## src/rtl/subtraction_pkg.sv

```systemverilog
// Shared definitions for the bit-serial subtractor: FSM state encoding and
// the default operand width.
package subtraction_pkg;

  // Default operand/result width in bits (legal range 2..32).
  localparam int SUB_WIDTH_DEFAULT = 8;

  // Controller states. Encoding is fixed so that decoded outputs stay stable
  // across tools and netlists.
  typedef enum logic [1:0] {
    ST_IDLE  = 2'd0,
    ST_SHIFT = 2'd1,
    ST_DONE  = 2'd2
  } state_t;

endpackage

```

## src/rtl/serial_subtractor_if.sv

```systemverilog
// Handshake and operand/result bundle between a controller (master) and the
// bit-serial subtractor (slave).
interface serial_subtractor_if
  import subtraction_pkg::*;
#(
  parameter int WIDTH = SUB_WIDTH_DEFAULT
);

  logic             i_start;
  logic [WIDTH-1:0] i_a;
  logic [WIDTH-1:0] i_b;
  logic             o_busy;
  logic             o_done;
  logic [WIDTH-1:0] o_diff;
  logic             o_borrow;
  logic             o_ovf;

  // Controller side: issues requests and operands, observes status/results.
  modport master (
    output i_start, i_a, i_b,
    input  o_busy, o_done, o_diff, o_borrow, o_ovf
  );

  // Subtractor side: accepts requests, produces status/results.
  modport slave (
    input  i_start, i_a, i_b,
    output o_busy, o_done, o_diff, o_borrow, o_ovf
  );

endinterface

```

## src/rtl/full_subtractor.sv

```systemverilog
// Single-bit full subtractor: computes a - b - borrow_in.
module full_subtractor (
  input  logic i_a,
  input  logic i_b,
  input  logic i_borrow,
  output logic o_diff,
  output logic o_borrow
);

  // Difference bit is the parity of the three inputs; a borrow is needed when
  // b exceeds a, or when they are equal and a borrow is already pending.
  assign o_diff   = i_a ^ i_b ^ i_borrow;
  assign o_borrow = (~i_a & i_b) | (~(i_a ^ i_b) & i_borrow);

endmodule

```

## src/rtl/serial_subtractor.sv

```systemverilog
// Bit-serial A - B, LSB first, one bit per clock through a single
// full-subtractor cell with a registered borrow. Results are published only
// on the completion edge; start/busy/done handshake towards the controller.
module serial_subtractor
  import subtraction_pkg::*;
#(
  parameter int WIDTH = SUB_WIDTH_DEFAULT
) (
  input  logic               i_clk,
  input  logic               i_reset,
  serial_subtractor_if.slave bus
);

  localparam int              CNT_W    = $clog2(WIDTH);
  localparam logic [CNT_W-1:0] LAST_BIT = CNT_W'(WIDTH - 1);

  state_t           state;
  state_t           state_nxt;

  // Operand shift registers; bit 0 feeds the subtractor cell each cycle.
  logic [WIDTH-1:0] sh_a;
  logic [WIDTH-1:0] sh_b;
  // Result bits produced so far; the final bit is merged in on the last edge,
  // so only WIDTH-1 bits ever need storing.
  logic [WIDTH-2:0] sh_res;
  logic [WIDTH-1:0] res_nxt;
  logic             borrow_q;
  logic [CNT_W-1:0] cnt;
  // Operand sign bits, kept for the overflow decision at completion.
  logic             a_msb;
  logic             b_msb;

  logic [WIDTH-1:0] diff_q;
  logic             borrow_out_q;
  logic             ovf_q;

  logic             bit_d;
  logic             bit_bout;
  logic             accept;
  logic             last_bit;

  full_subtractor u_full_subtractor (
    .i_a      (sh_a[0]),
    .i_b      (sh_b[0]),
    .i_borrow (borrow_q),
    .o_diff   (bit_d),
    .o_borrow (bit_bout)
  );

  // A request is only honoured when no operation is in flight.
  assign accept   = bus.i_start && ((state == ST_IDLE) || (state == ST_DONE));
  assign last_bit = (state == ST_SHIFT) && (cnt == LAST_BIT);
  assign res_nxt  = {bit_d, sh_res};

  // State register.
  always_ff @(posedge i_clk or posedge i_reset) begin
    if (i_reset) begin
      state <= ST_IDLE;
    end else begin
      state <= state_nxt;
    end
  end

  // Next-state logic: DONE lasts one cycle and can chain straight into SHIFT.
  always_comb begin
    state_nxt = state;
    case (state)
      ST_IDLE:  if (bus.i_start) state_nxt = ST_SHIFT;
      ST_SHIFT: if (cnt == LAST_BIT) state_nxt = ST_DONE;
      ST_DONE:  state_nxt = bus.i_start ? ST_SHIFT : ST_IDLE;
      default:  state_nxt = ST_IDLE;
    endcase
  end

  // Status outputs decoded from the registered state, so they are glitch-free
  // and mutually exclusive.
  always_comb begin
    bus.o_busy = (state == ST_SHIFT);
    bus.o_done = (state == ST_DONE);
  end

  // Serial datapath: load on accept, shift one bit per SHIFT cycle.
  always_ff @(posedge i_clk or posedge i_reset) begin
    if (i_reset) begin
      sh_a     <= '0;
      sh_b     <= '0;
      sh_res   <= '0;
      borrow_q <= 1'b0;
      cnt      <= '0;
      a_msb    <= 1'b0;
      b_msb    <= 1'b0;
    end else if (accept) begin
      sh_a     <= bus.i_a;
      sh_b     <= bus.i_b;
      a_msb    <= bus.i_a[WIDTH-1];
      b_msb    <= bus.i_b[WIDTH-1];
      borrow_q <= 1'b0;
      cnt      <= '0;
    end else if (state == ST_SHIFT) begin
      sh_a     <= {1'b0, sh_a[WIDTH-1:1]};
      sh_b     <= {1'b0, sh_b[WIDTH-1:1]};
      sh_res   <= res_nxt[WIDTH-1:1];
      borrow_q <= bit_bout;
      // Counter parks at the last index instead of wrapping.
      if (!last_bit) begin
        cnt <= cnt + 1'b1;
      end
    end
  end

  // Result registers: updated only on the completion edge so that partial
  // results are never visible. Overflow occurs when the operand signs differ
  // and the result sign disagrees with the minuend.
  always_ff @(posedge i_clk or posedge i_reset) begin
    if (i_reset) begin
      diff_q       <= '0;
      borrow_out_q <= 1'b0;
      ovf_q        <= 1'b0;
    end else if (last_bit) begin
      diff_q       <= res_nxt;
      borrow_out_q <= bit_bout;
      ovf_q        <= (a_msb != b_msb) && (bit_d != a_msb);
    end
  end

  assign bus.o_diff   = diff_q;
  assign bus.o_borrow = borrow_out_q;
  assign bus.o_ovf    = ovf_q;

endmodule

```

## src/flat_wrapper.sv

```systemverilog
// flat-port wrapper written by rule: the top's interface ports become plain ports
module serial_subtractor_flat import subtraction_pkg::*;
#(
  parameter int WIDTH = SUB_WIDTH_DEFAULT
)
  (i_clk, i_reset, bus_i_start, bus_i_a, bus_i_b, bus_o_busy, bus_o_done, bus_o_diff, bus_o_borrow, bus_o_ovf);
  serial_subtractor_if #(.WIDTH(WIDTH)) bus_i ();
  input  logic i_clk;
  input  logic i_reset;
  input wire logic [$bits(bus_i.i_start)-1:0] bus_i_start;
  input wire logic [$bits(bus_i.i_a)-1:0] bus_i_a;
  input wire logic [$bits(bus_i.i_b)-1:0] bus_i_b;
  output wire logic [$bits(bus_i.o_busy)-1:0] bus_o_busy;
  output wire logic [$bits(bus_i.o_done)-1:0] bus_o_done;
  output wire logic [$bits(bus_i.o_diff)-1:0] bus_o_diff;
  output wire logic [$bits(bus_i.o_borrow)-1:0] bus_o_borrow;
  output wire logic [$bits(bus_i.o_ovf)-1:0] bus_o_ovf;
  assign bus_i.i_start = bus_i_start;
  assign bus_i.i_a = bus_i_a;
  assign bus_i.i_b = bus_i_b;
  assign bus_o_busy = bus_i.o_busy;
  assign bus_o_done = bus_i.o_done;
  assign bus_o_diff = bus_i.o_diff;
  assign bus_o_borrow = bus_i.o_borrow;
  assign bus_o_ovf = bus_i.o_ovf;
  serial_subtractor #(.WIDTH(WIDTH)) u_core (.i_clk(i_clk), .i_reset(i_reset), .bus(bus_i));
endmodule
```

## config.mk

```make
export PLATFORM = asap7
export DESIGN_NAME = serial_subtractor_flat
export DESIGN_NICKNAME = d
export VERILOG_FILES = /design/src/rtl/subtraction_pkg.sv /design/src/rtl/serial_subtractor_if.sv /design/src/rtl/full_subtractor.sv /design/src/rtl/serial_subtractor.sv /design/src/flat_wrapper.sv
export SDC_FILE = /design/constraint.sdc
export NUM_CORES = 1
export LEC_CHECK = 0
export ABC_AREA = 0
export BUFFER_PORTS_ARGS = -buffer_cell BUFx3_ASAP7_75t_R
export CORE_MARGIN = 1
export CORE_UTILIZATION = 47
export CORNER = TC
export DETAILED_ROUTE_END_ITERATION = 16
export PLACE_DENSITY = 0.71
export SETUP_SLACK_MARGIN = 50.0
export SYNTH_ARGS = -nofsm -noshare
export SYNTH_HDL_FRONTEND = slang
export SYNTH_SLANG_ARGS = --single-unit
```

## constraint.sdc

```tcl
# times in ps, capacitances in fF
create_clock -name i_clk -period 205 [get_ports i_clk]
set_clock_uncertainty 10 [all_clocks]
set_input_delay 20.5 -clock i_clk [delete_from_list [all_inputs] [get_ports i_clk]]
set_output_delay 20.5 -clock i_clk [all_outputs]
set_load 0.5 [all_outputs]
```

## asap7_excerpts/config.mk

```make
# From asap7/config.mk (excerpt)
# A value set with ?= is a default, which the design's own settings replace.
export DONT_USE_CELLS          = *x1p*_ASAP7* *xp*_ASAP7*
export DONT_USE_CELLS          += SDF* ICG*
export PLACE_DENSITY ?= 0.60
export MIN_ROUTING_LAYER       ?= M2
export MIN_CLK_ROUTING_LAYER   ?= M4
export MAX_ROUTING_LAYER       ?= M7
```

## asap7_excerpts/tech.lef

```lef
# From asap7/lef/asap7_tech_1x_201209.lef (excerpt)
LAYER M2
  TYPE ROUTING ;
  DIRECTION HORIZONTAL ;
  WIDTH 0.018 ;
  PITCH 0.045 0.036 ;
END M2
LAYER M3
  TYPE ROUTING ;
  DIRECTION VERTICAL ;
  PITCH 0.036 ;
  WIDTH 0.018 ;
END M3
LAYER M4
  TYPE ROUTING ;
  DIRECTION HORIZONTAL ;
  PITCH 0.048 ;
  WIDTH 0.024 ;
END M4
LAYER M5
  TYPE ROUTING ;
  DIRECTION VERTICAL ;
  PITCH 0.048 ;
  WIDTH 0.024 ;
END M5
LAYER M6
  TYPE ROUTING ;
  DIRECTION HORIZONTAL ;
  PITCH 0.064 ;
  WIDTH 0.032 ;
END M6
LAYER M7
  TYPE ROUTING ;
  DIRECTION VERTICAL ;
  PITCH 0.064 ;
  WIDTH 0.032 ;
  TYPE ROUTING ;
  DIRECTION VERTICAL ;
END M7
# From asap7/lef/asap7sc7p5t_28_R_1x_220121a.lef (excerpt)
SITE asap7sc7p5t
  CLASS CORE ;
  SIZE 0.054 BY 0.270 ;
END asap7sc7p5t
```

## asap7_excerpts/setRC.tcl

```tcl
# From asap7/setRC.tcl (excerpt)
# Resistance in kohm and capacitance in fF, per um of wire. Final timing uses extracted values instead.
set_layer_rc -layer M2 -resistance 4.62311E-02 -capacitance 1.84542E-01
set_layer_rc -layer M3 -resistance 3.63251E-02 -capacitance 1.53955E-01
set_layer_rc -layer M4 -resistance 2.03083E-02 -capacitance 1.89434E-01
set_layer_rc -layer M5 -resistance 1.93005E-02 -capacitance 1.71593E-01
set_layer_rc -layer M6 -resistance 1.18619E-02 -capacitance 1.76146E-01
set_layer_rc -layer M7 -resistance 1.25311E-02 -capacitance 1.47030E-01
set_wire_rc -signal -resistance 3.23151E-02 -capacitance 1.73323E-01
set_wire_rc -clock -resistance 5.13971E-02 -capacitance 1.44549E-01
```

## asap7_excerpts/cells.lib

```liberty
/* Excerpt of the cell library that the flow read, with its values unchanged. Cells: for some kinds
   of gate, the type with the most instances after synthesis of run 1. Some cells of the worst setup
   path after synthesis of run 1 are included. Some of that path's arcs have their delay table, in
   full. All files have the units and conditions of the first. Other cells, attributes and tables
   are omitted. */
/* asap7/lib/NLDM/asap7sc7p5t_AO_RVT_TT_nldm_211120.lib.gz */
library (asap7sc7p5t_AO_RVT_TT_nldm_211120) {
  delay_model : table_lookup;
  capacitive_load_unit (1,ff);
  leakage_power_unit : "1pW";
  time_unit : "1ps";
  voltage_unit : "1V";
  input_threshold_pct_fall : 50;
  input_threshold_pct_rise : 50;
  nom_temperature : 25;
  nom_voltage : 0.7;
  output_threshold_pct_fall : 50;
  output_threshold_pct_rise : 50;
  slew_lower_threshold_pct_fall : 10;
  slew_lower_threshold_pct_rise : 10;
  slew_upper_threshold_pct_fall : 90;
  slew_upper_threshold_pct_rise : 90;
  operating_conditions (PVT_0P7V_25C) {
    process : 1;
    temperature : 25;
    voltage : 0.7;
  }
  lu_table_template (delay_template_7x7_x1) {
    variable_1 : input_net_transition;
    variable_2 : total_output_net_capacitance;
  }
  cell (AOI21x1_ASAP7_75t_R) {
    area : 0.11664;
    leakage_power () {
      value : 126.959;
    }
    pin (Y) {
      direction : output;
      function : "(!A1 * !B) + (!A2 * !B)";
      timing () {
        related_pin : "A2";
        timing_sense : negative_unate;
        timing_type : combinational;
        cell_rise (delay_template_7x7_x1) {
          index_1 ("5, 10, 20, 40, 80, 160, 320");
          index_2 ("0.36, 0.72, 1.44, 2.88, 5.76, 11.52, 23.04");
          values ( \
            "8.81627, 10.2534, 13.0825, 18.6841, 29.846, 52.1161, 96.6249", \
            "10.205, 11.6247, 14.4887, 20.0967, 31.2791, 53.5571, 98.0454", \
            "12.4691, 14.1163, 17.1697, 22.8172, 33.9947, 56.2696, 100.784", \
            "15.6743, 17.6764, 21.3561, 27.8388, 39.3208, 61.6117, 106.311", \
            "20.0445, 22.7222, 27.3163, 35.4464, 48.9634, 72.4076, 117.14", \
            "26.1347, 29.6034, 35.6474, 46.218, 63.007, 91.2883, 138.723", \
            "35.3782, 39.8761, 47.9934, 61.3944, 83.2175, 118.549, 175.997" \
          );
        }
      }
    }
    pin (A1) {
      direction : input;
      capacitance : 1.11252;
      rise_capacitance : 1.09883;
      fall_capacitance : 1.11252;
    }
    pin (A2) {
      direction : input;
      capacitance : 0.963289;
      rise_capacitance : 0.963289;
      fall_capacitance : 0.962465;
    }
    pin (B) {
      direction : input;
      capacitance : 1.13437;
      rise_capacitance : 1.13437;
      fall_capacitance : 1.1324;
    }
  }
}
/* asap7/lib/NLDM/asap7sc7p5t_INVBUF_RVT_TT_nldm_220122.lib.gz */
library (asap7sc7p5t_INVBUF_RVT_TT_nldm_211120) {
  cell (BUFx2_ASAP7_75t_R) {
    area : 0.0729;
    leakage_power () {
      value : 136.426;
    }
    pin (Y) {
      direction : output;
      function : "A";
    }
    pin (A) {
      direction : input;
      capacitance : 0.534279;
      rise_capacitance : 0.534279;
      fall_capacitance : 0.53423;
    }
  }
  cell (INVx1_ASAP7_75t_R) {
    area : 0.04374;
    leakage_power () {
      value : 51.1588;
    }
    pin (Y) {
      direction : output;
      function : "!A";
    }
    pin (A) {
      direction : input;
      capacitance : 0.619928;
      rise_capacitance : 0.619928;
      fall_capacitance : 0.619647;
    }
  }
}
/* asap7/lib/NLDM/asap7sc7p5t_SEQ_RVT_TT_nldm_220123.lib */
library (asap7sc7p5t_SEQ_RVT_TT_nldm_220123) {
  lu_table_template (delay_template_7x7) {
    variable_1 : input_net_transition;
    variable_2 : total_output_net_capacitance;
  }
  cell (DFFASRHQNx1_ASAP7_75t_R) {
    area : 0.37908;
    leakage_power () {
      value : 288.555;
    }
    pin (QN) {
      direction : output;
      function : "IQN";
      timing () {
        related_pin : "CLK";
        timing_sense : non_unate;
        timing_type : rising_edge;
        cell_fall (delay_template_7x7) {
          index_1 ("5, 10, 20, 40, 80, 160, 320");
          index_2 ("0.72, 1.44, 2.88, 5.76, 11.52, 23.04, 46.08");
          values ( \
            "52.3163, 58.133, 67.2161, 80.6453, 102.26, 141.037, 216.121", \
            "54.0278, 59.8579, 68.9454, 82.3745, 103.994, 142.767, 217.848", \
            "57.3852, 63.2169, 72.3062, 85.7377, 107.359, 146.133, 221.215", \
            "63.0432, 68.8819, 77.9739, 91.4094, 113.046, 151.79, 226.828", \
            "71.2421, 77.1001, 86.1947, 99.6339, 121.274, 160.028, 235.072", \
            "82.509, 88.3227, 97.4044, 110.844, 132.466, 171.227, 246.26", \
            "97.6352, 103.419, 112.47, 125.896, 147.549, 186.348, 261.403" \
          );
        }
      }
    }
    pin (CLK) {
      direction : input;
      capacitance : 0.462899;
      rise_capacitance : 0.462899;
      fall_capacitance : 0.461096;
    }
    pin (D) {
      direction : input;
      capacitance : 0.561679;
      rise_capacitance : 0.561679;
      fall_capacitance : 0.558755;
    }
    pin (RESETN) {
      direction : input;
      capacitance : 0.73979;
      rise_capacitance : 0.73979;
      fall_capacitance : 0.737324;
    }
    pin (SETN) {
      direction : input;
      capacitance : 1.07945;
      rise_capacitance : 1.07724;
      fall_capacitance : 1.07945;
    }
    ff (IQN,IQNN) {
      clear : "!SETN";
      clocked_on : "CLK";
      next_state : "!D";
      preset : "!RESETN";
    }
  }
}
/* asap7/lib/NLDM/asap7sc7p5t_SIMPLE_RVT_TT_nldm_211120.lib.gz */
library (asap7sc7p5t_SIMPLE_RVT_TT_nldm_211120) {
  lu_table_template (delay_template_7x7_x1) {
    variable_1 : input_net_transition;
    variable_2 : total_output_net_capacitance;
  }
  cell (AND3x1_ASAP7_75t_R) {
    area : 0.08748;
    leakage_power () {
      value : 100.76;
    }
    pin (Y) {
      direction : output;
      function : "(A * B * C)";
    }
    pin (A) {
      direction : input;
      capacitance : 0.589755;
      rise_capacitance : 0.589102;
      fall_capacitance : 0.589755;
    }
    pin (B) {
      direction : input;
      capacitance : 0.553015;
      rise_capacitance : 0.553015;
      fall_capacitance : 0.541101;
    }
    pin (C) {
      direction : input;
      capacitance : 0.55229;
      rise_capacitance : 0.55229;
      fall_capacitance : 0.539277;
    }
  }
  cell (OR5x1_ASAP7_75t_R) {
    area : 0.11664;
    pin (Y) {
      direction : output;
      function : "(A) + (B) + (C) + (D) + (E)";
      timing () {
        related_pin : "C";
        timing_sense : positive_unate;
        timing_type : combinational;
        cell_fall (delay_template_7x7_x1) {
          index_1 ("5, 10, 20, 40, 80, 160, 320");
          index_2 ("0.72, 1.44, 2.88, 5.76, 11.52, 23.04, 46.08");
          values ( \
            "43.0348, 47.5751, 54.8242, 66.6973, 87.219, 125.387, 200.241", \
            "44.1317, 48.6544, 55.9246, 67.7961, 88.3239, 126.508, 201.35", \
            "46.1618, 50.6988, 57.9767, 69.8347, 90.3825, 128.526, 203.373", \
            "50.0224, 54.5835, 61.8386, 73.7033, 94.2386, 132.428, 207.255", \
            "56.4011, 61.1034, 68.5777, 80.5696, 101.269, 139.418, 214.275", \
            "65.8652, 70.776, 78.4537, 90.8087, 111.851, 150.493, 225.353", \
            "80.3674, 85.7189, 93.9004, 106.673, 128.13, 166.921, 242.318" \
          );
        }
      }
    }
    pin (A) {
      direction : input;
      capacitance : 0.516661;
      rise_capacitance : 0.516661;
      fall_capacitance : 0.515297;
    }
    pin (B) {
      direction : input;
      capacitance : 0.469667;
      rise_capacitance : 0.458156;
      fall_capacitance : 0.469667;
    }
    pin (C) {
      direction : input;
      capacitance : 0.468006;
      rise_capacitance : 0.456165;
      fall_capacitance : 0.468006;
    }
    pin (D) {
      direction : input;
      capacitance : 0.468636;
      rise_capacitance : 0.457041;
      fall_capacitance : 0.468636;
    }
    pin (E) {
      direction : input;
      capacitance : 0.505944;
      rise_capacitance : 0.493509;
      fall_capacitance : 0.505944;
    }
  }
}
```

**Word level (Yosys, flattened, before mapping)**

Cells that the tools add are included.

- Register bits after elaboration: 41
- Input port bits: 19
- Output and inout port bits: 12
- Word-level logic and storage cells: 50

- Add/sub/neg operators: 1
- Eq/ne operators: 8
- Mux-type cells: 13
- Bitwise logic cells: 8
- Reduce and logical (&&, ||, !) cells: 9

Operator list:

| kind | count |
|---|---|
| $mux W8 | 4 |
| $mux W3 | 3 |
| $pmux W2 S3 | 1 |
| $reduce_and A2 Y1 | 3 |
| $mux W2 | 2 |
| $ne A2 B1 Y1 const B | 2 |
| $add A3 B1 Y3 const B | 1 |
| $eq A3 B3 Y1 const B | 1 |
| $logic_and A1 B1 Y1 | 3 |
| $mux W1 | 3 |
| $not A1 Y1 | 3 |
| $and A1 B1 Y1 | 2 |
| $eq A2 B1 Y1 const B | 1 |
| $eq A2 B2 Y1 const B | 1 |
| $logic_not A2 Y1 | 1 |
| $ne A1 B1 Y1 | 2 |
| $ne A2 B2 Y1 const B | 1 |
| $reduce_bool A2 Y1 | 1 |
| $xor A1 B1 Y1 | 2 |
| $logic_or A1 B1 Y1 | 1 |
| $or A1 B1 Y1 | 1 |

**Longest topological paths before layout**

Gate-level depths: netlist of run 1.

- Depth after elaboration: 6
- Mapped depth: 5
- Gate-level depth less buffers: 5

**Cells and area by module**

From an unflattened synthesis of run 1, not the netlist that was laid out.

- Cell total of the unflattened synthesis: 182
- Area, all modules: 29.685 um^2

Modules (own cells, without submodules):

| module | times used | cells an instance | area an instance (um^2) | seq. area each (um^2) |
|---|---|---|---|---|
| serial_subtractor | 1 | 179 | 29.335 | 15.542 |
| full_subtractor | 1 | 3 | 0.350 | 0.000 |

**Worst setup path before layout of run 1**

Ideal clock, no wire load.

- Path type: flip-flop to flip-flop
- Start point: register u_core.state[0]
- End point: register u_core.borrow_out_q (netlist: u_core.bus.o_borrow)
- Library setup time: 23.5 ps
- Arrival: 198.7 ps
- Data required time: 171.5 ps
- Setup slack: -27.3 ps
- Cell stages (with the launch flop): 5
- Path buffers: 2
- Clock period less this slack: 232.3 ps
- Cells stage by stage: DFFASRHQNx1 -> BUFx6f -> OR5x1 -> BUFx6f -> AOI21x1

- Cells in the longest elaborated chain, start to end: 2

RTL lines:

| item | line | text |
|---|---|---|
| start: declaration | serial_subtractor.sv:17 | `state_t state;` |
| start signal: assignment | serial_subtractor.sv:60 | `state <= state_nxt;` |
| $eq A2 B1 Y1 | serial_subtractor.sv:52 | `assign last_bit = (state == ST_SHIFT) && (cnt == LAST_BIT);` |
| $logic_and A1 B1 Y1 | serial_subtractor.sv:52 |  |
| end signal: assignment | serial_subtractor.sv:121 | `borrow_out_q <= bit_bout;` |
| end: declaration | serial_subtractor.sv:34 | `logic borrow_out_q;` |

No other way between the ends.
A chain may end at the register's enable or synchronous reset.

**Final worst setup path of run 1**

- Start point: register u_core.state[1]
- End point: output bus_o_busy

- Cells in the longest elaborated chain, start to end: 1

RTL lines:

| item | line | text |
|---|---|---|
| $eq A2 B1 Y1 | serial_subtractor.sv:78 | `bus.o_busy = (state == ST_SHIFT);` |
| end: declaration | flat_wrapper.sv:13 | `output wire logic [$bits(bus_i.o_busy)-1:0] bus_o_busy;` |

No other way between the ends.

**Use of the excerpt's cells after synthesis of run 1**

Instances and area:

| cell | count | total area (um^2) |
|---|---|---|
| DFFASRHQNx1 | 41 | 15.542 |
| INVx1 | 36 | 1.575 |
| AND3x1 | 24 | 2.100 |
| AOI21x1 | 16 | 1.866 |
| BUFx2 | 9 | 0.656 |
| OR5x1 | 2 | 0.233 |
| other types (23) | 67 | 8.354 |
| total | 195 | 30.326 |

**Slew, load and delay along the worst setup path after synthesis of run 1**

Ideal clock, no wire load.

- Path type: flip-flop to flip-flop
- Launch clock arrival: 0.0 ps

Arc by arc:

| cell | arc | edge in and out | slew at the input (ps) | load (fF) | cell delay (ps) | arrival at the output (ps) |
|---|---|---|---|---|---|---|
| DFFASRHQNx1 | CLK->QN | rise->fall | 0.0 | 4.83 | 74.6 | 74.6 |
| BUFx6f | A->Y | fall->fall | 50.5 | 5.51 | 31.6 | 106.2 |
| OR5x1 | C->Y | fall->fall | 12.5 | 2.08 | 52.4 | 158.6 |
| BUFx6f | A->Y | fall->fall | 26.4 | 9.28 | 27.8 | 186.4 |
| AOI21x1 | A2->Y | fall->rise | 15.6 | 0.56 | 12.3 | 198.7 |

- Arrival: 198.7 ps
- Data required time: 171.5 ps
- Setup slack: -27.3 ps

==> impl_metrics.py, run 1 <==
metrics = {
    "worst_setup_path": {
        "crit_end": "bus_o_busy",
        "start_kind": "register",
        "r2r-start": "u_core.sh_b[0]",
        "cp_max_fo": 15,
        "startpoint": "u_core.state[1]",
        "rrSetupSlack_ps": -36,
        "required_ps": 175,
        "rr_worst_depth": 5,
        "reg2reg_to": "u_core.bus.o_ovf",
        "path_class": "reg2out",
        "crit_path_end_kind": "output port",
        "cp.arrival_ps": 211,
    },
    "drt": {
        "dr.pass1.iters": 3,
        "dr_wl_m3_um": 321,
        "ant_nets": 0,
        "highest_layer": "M5",
        "routed_wl_um": 641,
        "dr_total_vias": 2445,
        "m4_length_um": 72,
        "drc_errors": 0,
        "wl_per_cell_um": 1.61,
        "wl_m2_um": 226,
        "via_per_inst": 6.13,
        "drtIter0Drc": 45,
    },
    "clock_tree": {
        "clock_path_buffers": 2,
        "htreeDepth": 2,
        "cts-root-buf": "BUFx2",
        "numClockSinks": 41,
        "worstSkewPairLatency_ps": 54,
        "clk_pin_slew_worst_paths_ps": 39,
        "cts_buffers": 5,
        "cts_tree": "built",
    },
    "die": {
        "fp.dieH_um": 10.0,
        "dieArea_sq_um": 101,
        "fp-row-count": 29,
        "coreArea_sq_um": 62.6,
        "die_x_um": 10.0,
        "ioPinCount": 31,
        "start_util_pct": 48.5,
    },
    "layout": {
        "layout_common_cells": "BUFx3 (55), DFFASRHQNx1 (41), TIEHIx1 (41)",
        "area_growth_pct": 47.1,
        "n_antenna_cell": 0,
        "final_net_count": 360,
        "layout_commonest_cell": "BUFx3",
        "drive_above_1_share_pct": 41.6,
    },
    "timing": {
        "finalMaxSlewViolations": 0,
        "slew-limit-headroom_pct": 57.2,
        "setup_viol": 42,
        "max_freq_mhz": 4140,
        "rsz0062_at_grt": "yes",
        "setup_ws_ps": -36.8,
        "finalHoldViolCount": 0,
        "worstMarginPinSlew_ps": 137,
        "period_share_pct": 118,
        "tns_ps": -1027,
        "finalCriticalPeriod_ps": 242,
    },
    "logic_synthesis": {
        "ys_seq_area_share_pct": 51.2,
        "yosys.area.top_type_share_pct": 51.2,
        "ys_warn_count": 1,
        "synth_cells": 195,
        "yosys.area.top_type": "DFFASRHQNx1",
        "syn_area_sq_um": 30.3,
        "avgSynthCellArea_sq_um": 0.156,
        "ys_types": 29,
        "ys_ff_latch": 41,
        "yosys-top-cells-area": "DFFASRHQNx1 (51%), AND3x1 (6.9%), AOI21x1 (6.2%), AO31x2 (5.4%), INVx1 (5.2%)",
    },
    "place": {
        "dp_slack_ps": -30.0,
        "place_congestion": 0.562,
        "detailed_place_hpwl_um": 388,
        "port_buffers": 30,
    },
    "global_routing": {
        "overflow": 0,
        "grtUsageTotal_pct": 8.14,
        "grt_pass1_vias": 2216,
        "grt_max_degree": 42,
        "grt_pass1_wl_um": 1040,
    },
    "pwr": {
        "vdd.ir_drop.worst_mv": 8.77,
        "cellPowerDensity_nw_per_um2": 33400,
        "p_leak_nw": 34.2,
    },
    "outcome": {
        "violations": "negative setup slack",
        "status": "finished with violations",
    },
    "min_path": {
        "min_path_type": "in2async",
    },
    "run": {
        "maxCapViolCount": 0,
    },
}
[sequential cells by signal (all words and copies together) (netlist names), 2 cells and up]
signal and count:
u_core.state 2, u_core.sh_a 8, u_core.sh_res 7, u_core.sh_b 8, u_core.bus.o_diff 8, u_core.cnt 3
[cells by family after synthesis]
family	after synthesis	synth area share, %
other	1	0.144
AOI/OAI and AO/OA	48	21.6
adders and majority gates	1	0.673
DFF	41	51.2
buffers and inverters	54	10.5
and+or+nand+nor	50	15.8
[metal layers]
metal  track usage [%]  up-vias
M5                2.17        0
M2                18.3     1327
M1                   -      918
M3                16.7      177
M4                2.41       23
M7                   0        -
M6                   0        0
[what timing repair did]
action                                  4_1_cts  5_1_grt
gates resized for setup                      39       13
hold buffers                                 27        2
endpoints found under the setup margin       53       53
setup buffers                                20        8
hold endpoints to repair                     61        2
pin swaps                                    23        8
gates cloned                                  5        1
[per-stage QoR]
stage	utilization [%]	cell area [sq um]	instances	hold slack [ps]	power, mW
final	71.3	44.6	399	1.41	1.49
after CTS	68.7	43.0	388	0.544	1.41
after floorplan	-	32.3	235	20.6	0.975
after global routing	71.3	44.6	399	1.32	1.54
after detailed placement	59.1	37.0	328	38.3	1.11
after global placement	59.1	37.0	328	38.0	1.11
[critical path, cell delays in order, from the launching register on]
cell         delay (ps)
DFFASRHQNx1          68
BUFx5                38
NAND2x2              21
INVx4                10
BUFx3                17
[synth_stat cells]
cell	n
INVx4	1
AOI21x1	16
BUFx2	9
OAI21x1	1
AO221x1	8
TIEHIx1	1
INVx2	2
AND2x2	1
AOI22x1	1
NAND2x2	2
AO31x2	7
INVx1	36
OA211x2	2
AND4x1	9
OR4x1	2
BUFx6f	4
AO21x1	6
OR3x1	6
NAND2x1	2
OA21x2	3
FAx1	1
AO32x1	3
NOR3x1	1
BUFx3	2
NOR2x1	1
OR5x1	2
OA31x2	1
AND3x1	24
DFFASRHQNx1	41
[layout make-up]
cell class	count	area [sq um]
flip-flops and latches	41	15.5
inverters	39	1.85
repair buffers	112	11.2
clock inverters	1	0.0875
tie cells	41	1.79
clock buffers	7	0.773
multi-input cells	100	11.6
well taps	58	1.69
fillers	297	18.0
[power breakdown]
part	switching [mW]	leakage (nW)	internal [mW]
sequential	0.0680	7.39	0.403
clock	0.0784	1.06	0.0680
combinational	0.370	25.8	0.503
total	0.516	34.2	0.973
[how the worst min path moves through the flow]
stage / from / endpoint / slack [ps]
6_report: i_reset / u_core.cnt[2] / 1
5_1_grt: bus_i_a[0] / u_core.sh_a[0] / 1
4_1_cts: bus_i_a[5] / u_core.sh_a[5] / 0.5
3_5_place_dp: bus_i_b[7] / u_core.b_msb / 38
3_3_place_gp: bus_i_b[7] / u_core.b_msb / 38
2_1_floorplan: bus_i_a[7] / u_core.sh_a[7] / 21
No activity file was read; power rests on OpenSTA's default activity.
==> run 2, diff against run 1 <==
--- a/config.mk
+++ b/config.mk
@@ -7,6 +7,7 @@
 export LEC_CHECK = 0
 export ABC_AREA = 0
 export BUFFER_PORTS_ARGS = -buffer_cell BUFx3_ASAP7_75t_R
+export CORE_ASPECT_RATIO = 0.9
 export CORE_MARGIN = 1
 export CORE_UTILIZATION = 47
 export CORNER = TC
@@ -16,3 +17,4 @@
 export SYNTH_ARGS = -nofsm -noshare
 export SYNTH_HDL_FRONTEND = slang
 export SYNTH_SLANG_ARGS = --single-unit
+export TNS_END_PERCENT = 50
==> run 2 against run 1 <==
The flow still finishes with violations (negative setup slack). Maximum frequency fell by 2.0%. Largest power group unchanged. Cell area fell by 2.0%. Sequential power rose by 1%.
==> impl_metrics.py, run 2 (synthesis results as in run 1) <==
metrics = {
    "timing": {
        "finalMaxSlewViolations": 0,
        "worstMarginPinSlew_ps": 128,
        "period_share_pct": 120,
        "slew-limit-headroom_pct": 60.0,
        "rsz0062_at_grt": "yes",
        "finalCriticalPeriod_ps": 247,
        "tns_ps": -927,
        "setup_ws_ps": -41.7,
        "whs_ps": 2.67,
        "finalHoldViolCount": 0,
        "max_freq_mhz": 4050,
        "setup_viol": 42,
    },
    "clock_tree": {
        "worstSkewPairLatency_ps": 56,
        "clk_pin_slew_worst_paths_ps": 40,
        "cts-root-buf": "BUFx2",
        "cts_tree": "built",
        "clock_path_buffers": 2,
        "htreeDepth": 2,
        "numClockSinks": 41,
        "cts_buffers": 5,
    },
    "min_path": {
        "min_path_type": "in2async",
    },
    "worst_setup_path": {
        "cpMostUsedCell": "BUFx6f",
        "crit_path_end_kind": "register",
        "crit_path_cell_trace": "BUFx3 -> BUFx6f -> OR5x1 -> BUFx6f -> AOI21x1",
        "timing.critical_path.buf_inv": 3,
        "cp_slowest_stage_delay_ps": 74,
        "crit_family": "buffers and inverters",
        "cp.arrival_ps": 273,
        "crit_slowest_cell": "DFFASRHQNx1",
        "start_kind": "register",
        "required_ps": 232,
        "path_class": "reg2reg",
        "cp_max_fo": 6,
    },
    "drt": {
        "dr_total_vias": 2426,
        "routed_wl_um": 648,
        "drc_errors": 0,
        "ant_nets": 0,
        "via_per_inst": 6.32,
        "wl_per_cell_um": 1.69,
        "drtIter0Drc": 47,
        "dr.pass1.iters": 4,
    },
    "layout": {
        "layout_commonest_cell": "BUFx3",
        "fin_util_pct": 71.2,
        "num-fill-cells": 290,
        "drive_above_1_share_pct": 40.6,
        "area_growth_pct": 44.1,
        "layout_common_cells": "BUFx3 (46), DFFASRHQNx1 (41), TIEHIx1 (41)",
        "final_net_count": 349,
        "n_antenna_cell": 0,
        "regArea_sq_um": 15.5,
        "multi_input_area_sq_um": 11.8,
    },
    "die": {
        "fp-row-count": 27,
        "start_util_pct": 49.4,
        "coreArea_sq_um": 61.4,
        "die_x_um": 10.5,
        "dieArea_sq_um": 101,
        "ioPinCount": 31,
        "fp.dieH_um": 9.62,
    },
    "place": {
        "place_congestion": 0.539,
        "port_buffers": 30,
        "detailed_place_hpwl_um": 395,
    },
    "global_routing": {
        "grt_pass1_wl_um": 1050,
        "grtUsageTotal_pct": 8.31,
        "grt_max_degree": 42,
        "overflow": 0,
        "grt_pass1_vias": 2172,
    },
    "outcome": {
        "violations": "negative setup slack",
        "status": "finished with violations",
    },
    "pwr": {
        "p_leak_nw": 33.5,
        "vdd.ir_drop.worst_mv": 8.27,
        "cellPowerDensity_nw_per_um2": 33100,
    },
    "run": {
        "maxCapViolCount": 0,
    },
}
## run 2: changes by cell type in the layout (fill, tap and decap cells not counted), sizes merged
cell / before / now
BUF: 119 / 108
## run 2: layout make-up
type	instances	area share, %
flip-flops and latches	41	35.6
inverters	39	4.24
clock inverters	1	0.200
repair buffers	101	23.6
clock buffers	7	1.77
well taps	54	3.60
multi-input cells	100	26.9
tie cells	41	4.10
## run 2: routing by layer
metal	routed length (um)	up-vias	global-route usage, %	part of all wire, %
M7	0	-	0	0
M6	0	0	0	0
M1	-	896	-	-
M2	234	1321	19.0	36
M3	328	175	16.5	51
M5	25	0	2.99	3.9
M4	59	34	2.13	9.1
## run 2: power by group
group          switching (mW)  internal, mW  total (mW)  leakage, nW
clock network          0.0794        0.0679       0.147         1.06
registers              0.0753         0.403       0.478         7.39
logic                   0.360         0.462       0.821         25.0
## run 2: final timing paths
| path | start | to | slack, ps | cells after the start |
|---|---|---|---|---|
| max | u_core.state[0] | u_core.bus.o_diff[5] | -42 | 5 |
| min | i_reset | u_core.cnt[2] | 3 | 4 |
| max reg2reg | u_core.state[0] | u_core.bus.o_diff[5] | -42 | 5 |
| min reg2reg | u_core.bus.o_diff[4] | u_core.bus.o_diff[4] | 45 | 1 |
| max in group asynchronous | i_reset | u_core.sh_a[3] | 140 | 4 |
| min in group i_clk | bus_i_b[7] | u_core.b_msb | 6 | 4 |
## run 2: per-stage QoR
step	instances	cell area [sq um]	total power, mW	setup slack (ps)
2_1_floorplan	235	32.1	0.964	-24.5
3_3_place_gp	327	37.2	1.12	-21.6
3_5_place_dp	327	37.2	1.13	-29.6
4_1_cts	379	42.9	1.41	-34.7
5_1_grt	384	43.7	1.49	-48.1
6_report	384	43.7	1.45	-41.7
## run 2: worst min-delay path: stages
cell and delay [ps]:
BUFx2 15, BUFx3 16, INVx1 7, BUFx3 52
## run 2: repair_timing
item,CTS,global route
endpoints found under the hold margin,60,3
setup buffers,13,1
pin swaps,24,4
setup endpoints to repair,53,53
gates resized for setup,34,8
hold buffers,28,3
gates cloned,3,1
==> run 3, diff against run 2 <==
--- a/config.mk
+++ b/config.mk
@@ -9,10 +9,10 @@
 export BUFFER_PORTS_ARGS = -buffer_cell BUFx3_ASAP7_75t_R
 export CORE_ASPECT_RATIO = 0.9
 export CORE_MARGIN = 1
-export CORE_UTILIZATION = 47
+export CORE_UTILIZATION = 45
 export CORNER = TC
 export DETAILED_ROUTE_END_ITERATION = 16
-export PLACE_DENSITY = 0.71
+export PLACE_DENSITY = 0.69
 export SETUP_SLACK_MARGIN = 50.0
 export SYNTH_ARGS = -nofsm -noshare
 export SYNTH_HDL_FRONTEND = slang
==> run 3 against run 2 <==
The run still ends with negative setup slack unresolved. Sequential power about the same. Sequential share of layout area about the same. Critical path type unchanged. Largest power group unchanged. Routed wire length up 3.1%. Count of clock-buffer cells in the layout unchanged. Largest cell class unchanged.
==> impl_metrics.py, run 3 (synthesis results as in run 1) <==
metrics = {
    "pwr": {
        "p_leak_nw": 33.5,
        "p_sw_mw": 0.507,
        "swShare_pct": 35.8,
        "seqPwrFrac_pct": 33.8,
        "pwr-share-comb_pct": 57.8,
        "cellPowerDensity_nw_per_um2": 32400,
        "vdd.ir_drop.worst_mv": 8.40,
        "intPower_mw": 0.910,
        "clockPowerShare_pct": 8.4,
    },
    "worst_setup_path": {
        "start_kind": "register",
        "crit_slowest_cell": "DFFASRHQNx1",
        "timing.critical_path.buf_inv": 2,
        "crit_path_end_kind": "register",
        "crit_path_cell_trace": "INVx2 -> FAx1 -> BUFx3 -> AND3x1 -> OA31x2",
        "cp.arrival_ps": 275,
        "cp_max_fo": 2,
        "rrSetupSlack_ps": -41,
        "required_ps": 233,
        "cp_slowest_stage_delay_ps": 68,
        "r2r-start": "u_core.borrow_q",
        "crit_family": "flip-flops",
        "reg2reg_to": "u_core.bus.o_ovf",
        "path_class": "reg2reg",
        "rr_worst_depth": 5,
    },
    "global_routing": {
        "grt_max_degree": 34,
        "grtUsageTotal_pct": 7.65,
        "overflow": 0,
        "grt_pass1_vias": 2116,
        "grt_pass1_wl_um": 1010,
    },
    "drt": {
        "ant_nets": 0,
        "dr_wl_m3_um": 343,
        "drtIter0Drc": 50,
        "m4_length_um": 62,
        "via_per_inst": 6.28,
        "wl_per_cell_um": 1.72,
        "dr.pass1.iters": 5,
        "wl_m2_um": 231,
        "dr_total_vias": 2442,
        "drc_errors": 0,
        "routed_wl_um": 668,
    },
    "timing": {
        "finalHoldViolCount": 0,
        "max_freq_mhz": 4060,
        "finalMaxSlewViolations": 0,
        "tns_ps": -831,
        "worstMarginPinSlew_ps": 60.6,
        "period_share_pct": 120,
        "setup_viol": 43,
        "slew-limit-headroom_pct": 81.1,
        "rsz0062_at_grt": "yes",
        "finalCriticalPeriod_ps": 246,
        "setup_ws_ps": -41.3,
    },
    "run": {
        "maxCapViolCount": 0,
    },
    "clock_tree": {
        "cts_buffers": 5,
        "clock_path_buffers": 2,
        "cts_tree": "built",
        "worstSkewPairLatency_ps": 53,
        "numClockSinks": 41,
        "cts-root-buf": "BUFx2",
        "clk_pin_slew_worst_paths_ps": 36,
        "htreeDepth": 2,
    },
    "outcome": {
        "violations": "negative setup slack",
        "status": "finished with violations",
    },
    "layout": {
        "num-fill-cells": 307,
        "layout_common_cells": "BUFx3 (42), DFFASRHQNx1 (41), TIEHIx1 (41)",
        "finalInstanceArea_sq_um": 43.7,
        "final_cells": 389,
        "n_antenna_cell": 0,
        "layout_commonest_cell": "BUFx3",
        "area_growth_pct": 44.2,
        "final_net_count": 353,
        "drive_above_1_share_pct": 40.2,
    },
    "place": {
        "place_congestion": 0.534,
        "detailed_place_hpwl_um": 390,
        "place_area_sq_um": 37.1,
        "dp_cells": 326,
        "port_buffers": 30,
    },
    "die": {
        "ioPinCount": 31,
        "coreArea_sq_um": 64.9,
        "fp.dieH_um": 9.79,
        "dieArea_sq_um": 104,
        "start_util_pct": 46.7,
        "fp-row-count": 28,
        "die_x_um": 10.7,
    },
    "min_path": {
        "min_path_type": "in2reg",
        "hp-start": "bus_i_a[3]",
        "whs_path_depth": 4,
        "hold_end": "u_core.sh_a[3]",
    },
}
-- run 3: layout make-up --
class / count / area (sq um) / share of cell area (%)
clock buffers: 7 / 0.612 / 1.40
inverters: 39 / 1.84 / 4.20
multi-input cells: 100 / 11.7 / 26.8
flip-flops and latches: 41 / 15.5 / 35.5
well taps: 56 / 1.63 / 3.73
tie cells: 41 / 1.79 / 4.10
repair buffers: 105 / 10.6 / 24.2
-- run 3: what timing repair did --
action | CTS | global route
cloned | 3 | 1
endpoints found under the hold margin | 27 | 3
resized for setup | 36 | 7
endpoints found under the setup margin | 53 | 53
hold buffers | 29 | 3
pin swaps | 22 | 5
setup buffers | 16 | 4
-- run 3: worst max-delay path by stage --
stage / from / depth (start not counted) / slack (ps) / to
floorplan: u_core.state[0] / 4 / -24 / u_core.bus.o_borrow
global placement: u_core.sh_a[0] / 4 / -23 / u_core.bus.o_ovf
detailed placement: u_core.sh_a[0] / 4 / -27 / u_core.bus.o_ovf
CTS: u_core.sh_b[0] / 5 / -35 / u_core.bus.o_ovf
global route: u_core.borrow_q / 5 / -51 / u_core.bus.o_ovf
finish: u_core.borrow_q / 5 / -41 / u_core.bus.o_ovf
-- run 3: metal layers --
metal  track usage, %  vias up  share of wire (%)
M5               3.18        0                4.6
M1                  -      903                  -
M4               2.28       28                9.3
M6                  0        0                  0
M2               17.4     1360                 35
M3               14.7      151                 51
M7                  0        -                  0
-- run 3: metrics by stage --
stage	worst slack [ps]	hold slack, ps	power (mW)	utilization (%)
after CTS	-34.7	1.37	1.37	65.9
after global placement	-22.6	28.3	1.11	57.1
after floorplan	-24.5	20.6	0.964	-
final	-41.3	3.05	1.42	67.4
after global routing	-50.7	0.119	1.46	67.4
after detailed placement	-27.0	29.2	1.12	57.1
-- run 3: power by group through the flow --
stage               Combinational [mW]  Clock [mW]  Sequential (mW)
global placement                 0.628           0            0.487
CTS                              0.773       0.120            0.478
finish                           0.820       0.119            0.479
global route                     0.850       0.127            0.484
floorplan                        0.479           0            0.486
detailed placement               0.635           0            0.489
-- run 3: worst min-delay path: cells and delay by family --
family                 cells  cell delay [ps]
AOI/OAI and AO/OA          1               21
buffers and inverters      2               31
and+or+nand+nor            1               14
